$ cat src/rtl/cordic_fp_pkg.sv
// Shared definitions for the floating-point CORDIC datapath.
package cordic_fp_pkg;

    // Default packed format: {sign, exponent[DefE], mantissa[DefM]}
    localparam int unsigned DefM = 23;
    localparam int unsigned DefE = 8;

    // Field offsets inside a packed word of the default format
    localparam int unsigned MantLsb = 0;
    localparam int unsigned ExpLsb  = DefM;
    localparam int unsigned SignPos = DefM + DefE;

    // Add/sub sequencer states
    typedef enum logic [2:0] {
        StIdle,
        StAlign,
        StAdd,
        StNorm,
        StDone
    } state_e;

endpackage

$ cat src/rtl/cordic_lzc.sv
// Combinational leading-zero counter; an all-zero input returns W.
module cordic_lzc #(
    parameter int unsigned W    = 24,
    parameter int unsigned CntW = $clog2(W + 1)
) (
    input  logic [W-1:0]    data_i,
    output logic [CntW-1:0] count_o
);

    // Scan upward so the highest set bit writes the count last
    always_comb begin
        count_o = CntW'(W);
        for (int i = 0; i < W; i++) begin
            if (data_i[i]) begin
                count_o = CntW'(W - 1 - i);
            end
        end
    end

endmodule

$ cat src/rtl/cordic_fp_addsub.sv
// Four-cycle floating-point add/subtract: align, add, normalise, hold result.
module cordic_fp_addsub
    import cordic_fp_pkg::*;
#(
    parameter int unsigned M = DefM,
    parameter int unsigned E = DefE
) (
    input  logic         clk,
    input  logic         rst,
    input  logic         in_valid,
    output logic         in_ready,
    input  logic [M+E:0] a,
    input  logic [M+E:0] b,
    input  logic         sub,
    output logic         out_valid,
    input  logic         out_ready,
    output logic [M+E:0] c
);

    localparam int unsigned SignAt     = M + E;
    localparam int unsigned LzW        = $clog2(M + 2);
    localparam logic [E:0]  ExpMax     = {1'b0, {E{1'b1}}};
    localparam logic [E:0]  ShiftLimit = (E + 1)'(M + 1);

    state_e       state_q, state_d;
    logic [M+E:0] a_q, a_d;
    logic [M+E:0] b_q, b_d;          // b with the subtract folded into its sign
    logic         sign_q, sign_d;
    logic         eff_sub_q, eff_sub_d;
    logic [E:0]   exp_l_q, exp_l_d;
    logic [M:0]   sig_l_q, sig_l_d;
    logic [M:0]   sig_s_q, sig_s_d;
    logic [M+1:0] sum_q, sum_d;
    logic [M+E:0] c_q, c_d;

    // Alignment signals
    logic [E-1:0] a_exp, b_exp, l_exp, s_exp;
    logic [M:0]   a_sig, b_sig, l_sig, s_sig, s_sig_sh;
    logic         a_is_l, l_sign;
    logic [E:0]   shamt;

    // Normalisation signals
    logic [LzW-1:0] lz;
    logic [E:0]     exp_inc;
    logic [E-1:0]   exp_dec;
    logic [M-1:0]   norm_man;

    cordic_lzc #(
        .W    (M + 1),
        .CntW (LzW)
    ) u_lzc (
        .data_i  (sum_q[M:0]),
        .count_o (lz)
    );

    // Order operands by magnitude and align the smaller significand
    always_comb begin
        a_exp  = a_q[M +: E];
        b_exp  = b_q[M +: E];
        a_sig  = (a_exp != '0) ? {1'b1, a_q[M-1:0]} : '0;
        b_sig  = (b_exp != '0) ? {1'b1, b_q[M-1:0]} : '0;
        // Exponent sits above mantissa, so the unsigned word compare orders magnitudes
        a_is_l = (a_q[SignAt-1:0] >= b_q[SignAt-1:0]);
        l_exp  = a_is_l ? a_exp : b_exp;
        s_exp  = a_is_l ? b_exp : a_exp;
        l_sig  = a_is_l ? a_sig : b_sig;
        s_sig  = a_is_l ? b_sig : a_sig;
        l_sign = a_is_l ? a_q[SignAt] : b_q[SignAt];
        shamt  = {1'b0, l_exp} - {1'b0, s_exp};
        s_sig_sh = (shamt > ShiftLimit) ? '0 : (s_sig >> shamt);
    end

    // Exponent adjust and left shift for the normalise step
    always_comb begin
        exp_inc  = exp_l_q + (E + 1)'(1);
        exp_dec  = E'(exp_l_q - (E + 1)'(lz));
        norm_man = M'(sum_q[M:0] << lz);
    end

    // Sequencer next state, datapath next state and handshake outputs
    always_comb begin
        state_d   = state_q;
        a_d       = a_q;
        b_d       = b_q;
        sign_d    = sign_q;
        eff_sub_d = eff_sub_q;
        exp_l_d   = exp_l_q;
        sig_l_d   = sig_l_q;
        sig_s_d   = sig_s_q;
        sum_d     = sum_q;
        c_d       = c_q;
        in_ready  = 1'b0;
        out_valid = 1'b0;

        unique case (state_q)
            StIdle: begin
                in_ready = 1'b1;
                if (in_valid) begin
                    a_d     = a;
                    b_d     = {b[SignAt] ^ sub, b[SignAt-1:0]};
                    state_d = StAlign;
                end
            end
            StAlign: begin
                sign_d    = l_sign;
                eff_sub_d = a_q[SignAt] ^ b_q[SignAt];
                exp_l_d   = {1'b0, l_exp};
                sig_l_d   = l_sig;
                sig_s_d   = s_sig_sh;
                state_d   = StAdd;
            end
            StAdd: begin
                // L is the larger magnitude, so the difference never goes negative
                sum_d   = eff_sub_q ? ({1'b0, sig_l_q} - {1'b0, sig_s_q})
                                    : ({1'b0, sig_l_q} + {1'b0, sig_s_q});
                state_d = StNorm;
            end
            StNorm: begin
                if (sum_q == '0) begin
                    c_d = '0;
                end else if (sum_q[M+1]) begin
                    if (exp_inc > ExpMax) begin
                        c_d = {sign_q, {E{1'b1}}, {M{1'b1}}};
                    end else begin
                        c_d = {sign_q, exp_inc[E-1:0], sum_q[M:1]};
                    end
                end else if (exp_l_q <= (E + 1)'(lz)) begin
                    c_d = '0;
                end else begin
                    c_d = {sign_q, exp_dec, norm_man};
                end
                state_d = StDone;
            end
            StDone: begin
                out_valid = 1'b1;
                if (out_ready) begin
                    state_d = StIdle;
                end
            end
            default: state_d = StIdle;
        endcase
    end

    assign c = c_q;

    // State and datapath registers with synchronous reset
    always_ff @(posedge clk) begin
        if (rst) begin
            state_q   <= StIdle;
            a_q       <= '0;
            b_q       <= '0;
            sign_q    <= 1'b0;
            eff_sub_q <= 1'b0;
            exp_l_q   <= '0;
            sig_l_q   <= '0;
            sig_s_q   <= '0;
            sum_q     <= '0;
            c_q       <= '0;
        end else begin
            state_q   <= state_d;
            a_q       <= a_d;
            b_q       <= b_d;
            sign_q    <= sign_d;
            eff_sub_q <= eff_sub_d;
            exp_l_q   <= exp_l_d;
            sig_l_q   <= sig_l_d;
            sig_s_q   <= sig_s_d;
            sum_q     <= sum_d;
            c_q       <= c_d;
        end
    end

endmodule

$ cat config.mk
export PLATFORM = asap7
export DESIGN_NAME = cordic_fp_addsub
export DESIGN_NICKNAME = d
export VERILOG_FILES = /design/src/rtl/cordic_fp_pkg.sv /design/src/rtl/cordic_lzc.sv /design/src/rtl/cordic_fp_addsub.sv
export SDC_FILE = /design/constraint.sdc
export NUM_CORES = 1
export LEC_CHECK = 0
export ABC_AREA = 1
export ABC_CLOCK_PERIOD_IN_PS = 550
export BUFFER_PORTS_ARGS = -buffer_cell BUFx2_ASAP7_75t_R
export CAP_MARGIN = 20
export CORE_MARGIN = 1
export CORE_UTILIZATION = 50
export CORNER = BC
export CTS_CLUSTER_DIAMETER = 40
export DETAILED_ROUTE_END_ITERATION = 6
export HOLD_SLACK_MARGIN = 8.0
export PLACE_DENSITY = 0.7
export SKIP_LAST_GASP = 1
export SLEW_MARGIN = 20
export SYNTH_ARGS = -nofsm -noshare
export SYNTH_HDL_FRONTEND = slang
export SYNTH_SLANG_ARGS = --single-unit
$ cat constraint.sdc
# times in ps, capacitances in fF
create_clock -name clk -period 550 [get_ports clk]
set_input_delay 27.5 -clock clk [delete_from_list [all_inputs] [get_ports clk]]
set_output_delay 27.5 -clock clk [all_outputs]
set_load 5 [all_outputs]
==> metrics.cfg <==
[outcome]
status = finished, final reports clean

[clocking]
post-cts-setup-buffers = 0
cts_htree_levels = 4
clock_path_buffers = 2
path_clk_slew_ps = 15
clock_latency_ps = 69
cts_tree = done
cts_resized = 0
cts_buffers = 17
clock-root-buffer = BUFx8
cts_sinks = 182

[placed_design]
dp_hpwl_um = 3860
dp.cells = 2199
dpl_worst_slack_ps = 75.4
placed_area_um2 = 238
port_buffers = 102
gp_congestion = 0.607

[final_layout]
drive_above_1_share = 0.349
final_area_um2 = 262
utilization = 0.571
finalNonFillerCells = 2447
layout_common_cells = BUFx2 (320), INVx1 (240), NAND2x1 (202)
num_antenna_cells = 0
register_area_um2 = 53.1
final_net_count = 2352
final_common_cell = BUFx2
multi_input_area_um2 = 159
fillers = 2348
syn2layout_area_growth_pct = 12.5

[power_and_ir_drop]
powerDensity_nw_per_um2 = 19800
leakage_nw = 168
ir_drop_v = 0.00648

[synth]
synthArstFlopShare = 0
synth.area.top_cells = DFFHQNx1 (23%), AOI21x1 (9.9%), OAI21x1 (9.3%)
syn_nets = 2112
yosysWarningCount = 1
ys.flop_type = DFFHQNx1
synth_seq_cells = 182
syn_inst = 2037
avgSynthCellArea_um2 = 0.114
yosysTopAreaCell = DFFHQNx1
synth_area_um2 = 233
ys_types = 38
synth_top_area_share = 0.228
yosysSeqAreaShare = 0.228

[worst_setup_path]
endpoint = sig_s_q[15]
reg2reg_from = b_q[23]
rrSetupSlack_ps = 59
path_class = reg2reg
crit_arrival_ps = 536
worstRegToRegCells = 22
timing.rr.end = sig_s_q[15]
cp_top_family = simple AND/OR/NAND/NOR gates
cp_num_buf_inv = 2
cp.required_ps = 595
path_cells = INVx1, NAND2x2, AND2x2, NAND2x1, NOR2x2, NAND2x2, NOR2x1, OAI21x1, NAND2x2, NOR2x1, AO21x1, AOI21x1, NAND2x1, OAI21x1, OAI21x1, BUFx6f, OAI21x1, AOI21x1, OR3x1, AND2x2, AO21x1, AOI21x1
timing.critical_path.mode_cell = OAI21x1
critical_path.max_stage_delay_ps = 49
cp-end-kind = flip-flop
cp.depth = 22
cp-startpoint = b_q[23]
cp_slowest_cell = DFFHQNx1
cp_max_fo = 20
worstSetupStartpointType = flip-flop

[drt]
first_iter_violations = 355
detail-route-antenna-nets = 0
dr_total_vias = 18000
drc_errors = 0
post_drt_via_cell_ratio = 7.38
wl_per_cell_um = 2.11
drt_first_pass_iters = 5
finalWirelength_um = 5170

[floorplanning]
die_h_um = 23.6
core_area_um2 = 458
top_level_ports = 103
die_x_um = 23.6
row_count = 79
start_util = 0.507
die_area_um2 = 555

[global_route]
grt_pass1_wl_um = 8240
grt_overflow = 0
grt_use_total = 0.113
grt_pass1_vias = 16600
grt_max_degree = 75

[sta]
setup_viol = 0
maxSlewViolCount = 0
rsz0062_at_grt = no
worstMarginPinSlew_ps = 219
period_share = 0.893
finalHoldViolCount = 0
fmax_ghz = 2.04
max_slew_margin = 0.314
skew_ps = 13.5
finalCriticalPeriod_ps = 491
timing.final.ws_setup_ps = 59.0
final.setup.tns_ps = 0

[flow_run]
drv_cap = 0

[min_path]
hold_path.class = in2reg

[power breakdown]
part / internal (mW) / switching, mW
registers: 0.610 / 0.0899
clock network: 0.390 / 0.224
logic: 1.59 / 2.27
total: 2.59 / 2.59
[flip-flops by register name (all words and copies together), names as in the netlist]
name / flops
sig_s_q: 24
state_q: 3
c: 32
sig_l_q: 24
sum_q: 25
b_q: 32
sign_q: 1
exp_l_q: 8
a_q: 32
eff_sub_q: 1
[worst register-to-register path: stages (launching register included)]
cell and delay (ps):
DFFHQNx1 49, INVx1 21, NAND2x2 19, AND2x2 24, NAND2x1 11, NOR2x2 10, NAND2x2 8, NOR2x1 11
OAI21x1 22, NAND2x2 41, NOR2x1 21, AO21x1 20, AOI21x1 11, NAND2x1 8, OAI21x1 11, OAI21x1 34
BUFx6f 38, OAI21x1 18, AOI21x1 17, OR3x1 28, AND2x2 17, AO21x1 18, AOI21x1 10
[how the worst min path moves through the flow]
stage                   end  slack, ps  cells after the start  startpoint
floorplan           a_q[29]         30                      2       a[29]
global placement    b_q[10]         44                      3       b[10]
detailed placement   b_q[8]         45                      3        b[8]
CTS                 b_q[27]          8                      5       b[27]
global route        a_q[27]          8                      5       a[27]
finish              b_q[30]         12                      5       b[30]
[cells in the mapped netlist, types with 4 or more instances]
master      n
OR3x1       9
BUFx3      10
BUFx6f      4
AND3x1     43
MAJx2       4
AO221x1    22
INVx1     242
NOR2x1    171
DFFHQNx1  182
OA21x2    192
XOR2x2     63
OR2x2       9
INVx2       8
AND4x1     12
AO32x1     14
BUFx2     109
AOI21x1   198
NOR3x1     16
FAx1        6
XNOR2x2    25
AOI22x1    12
AO21x1    136
OAI21x1   185
AND2x2     74
NAND2x1   202
OA211x2    35
NAND3x1    27
NAND2x2     6
[stage by stage]
stage | total power [mW] | hold WS [ps]
6_report | 5.17 | 11.8
5_1_grt | 5.35 | 8.37
4_1_cts | 5.17 | 8.05
3_5_place_dp | 4.51 | 44.6
3_3_place_gp | 4.49 | 44.1
2_1_floorplan | 4.19 | 30.3
[cells by family after synthesis]
logic type	count (synthesis)	share of synthesized area
AND/OR/NAND/NOR	578	0.234
adder cells (fa/ha/maj)	10	0.00752
buffers and inverters	375	0.0887
flip-flops	182	0.228
AO/OA/AOI/OAI	801	0.378
XOR/XNOR	91	0.0630
[final cells by class]
class	instances	share of cell area
sequential	182	0.203
clock inverter	6	0.00290
timing repair buffer	345	0.0987
clock buffer	25	0.0279
multi-input combinational	1480	0.607
inverter	251	0.0426
tap	158	0.0176
[repair_timing]
action	in CTS	in global routing
hold buffers	212	5
setup endpoints to repair	0	0
endpoints found under the hold margin	66	5
[routing by layer]
layer | global-route usage | part of all wire | wire, um | up-vias
M2 | 0.257 | 0.38 | 1980 | 9833
M1 | - | - | - | 7275
M5 | 0.0226 | 0.021 | 109 | 0
M6 | 0 | 0 | 0 | 0
M3 | 0.243 | 0.53 | 2720 | 833
M4 | 0.0223 | 0.068 | 349 | 106
M7 | 0 | 0 | 0 | -
Note: power is estimated with default switching activity, not from simulation.
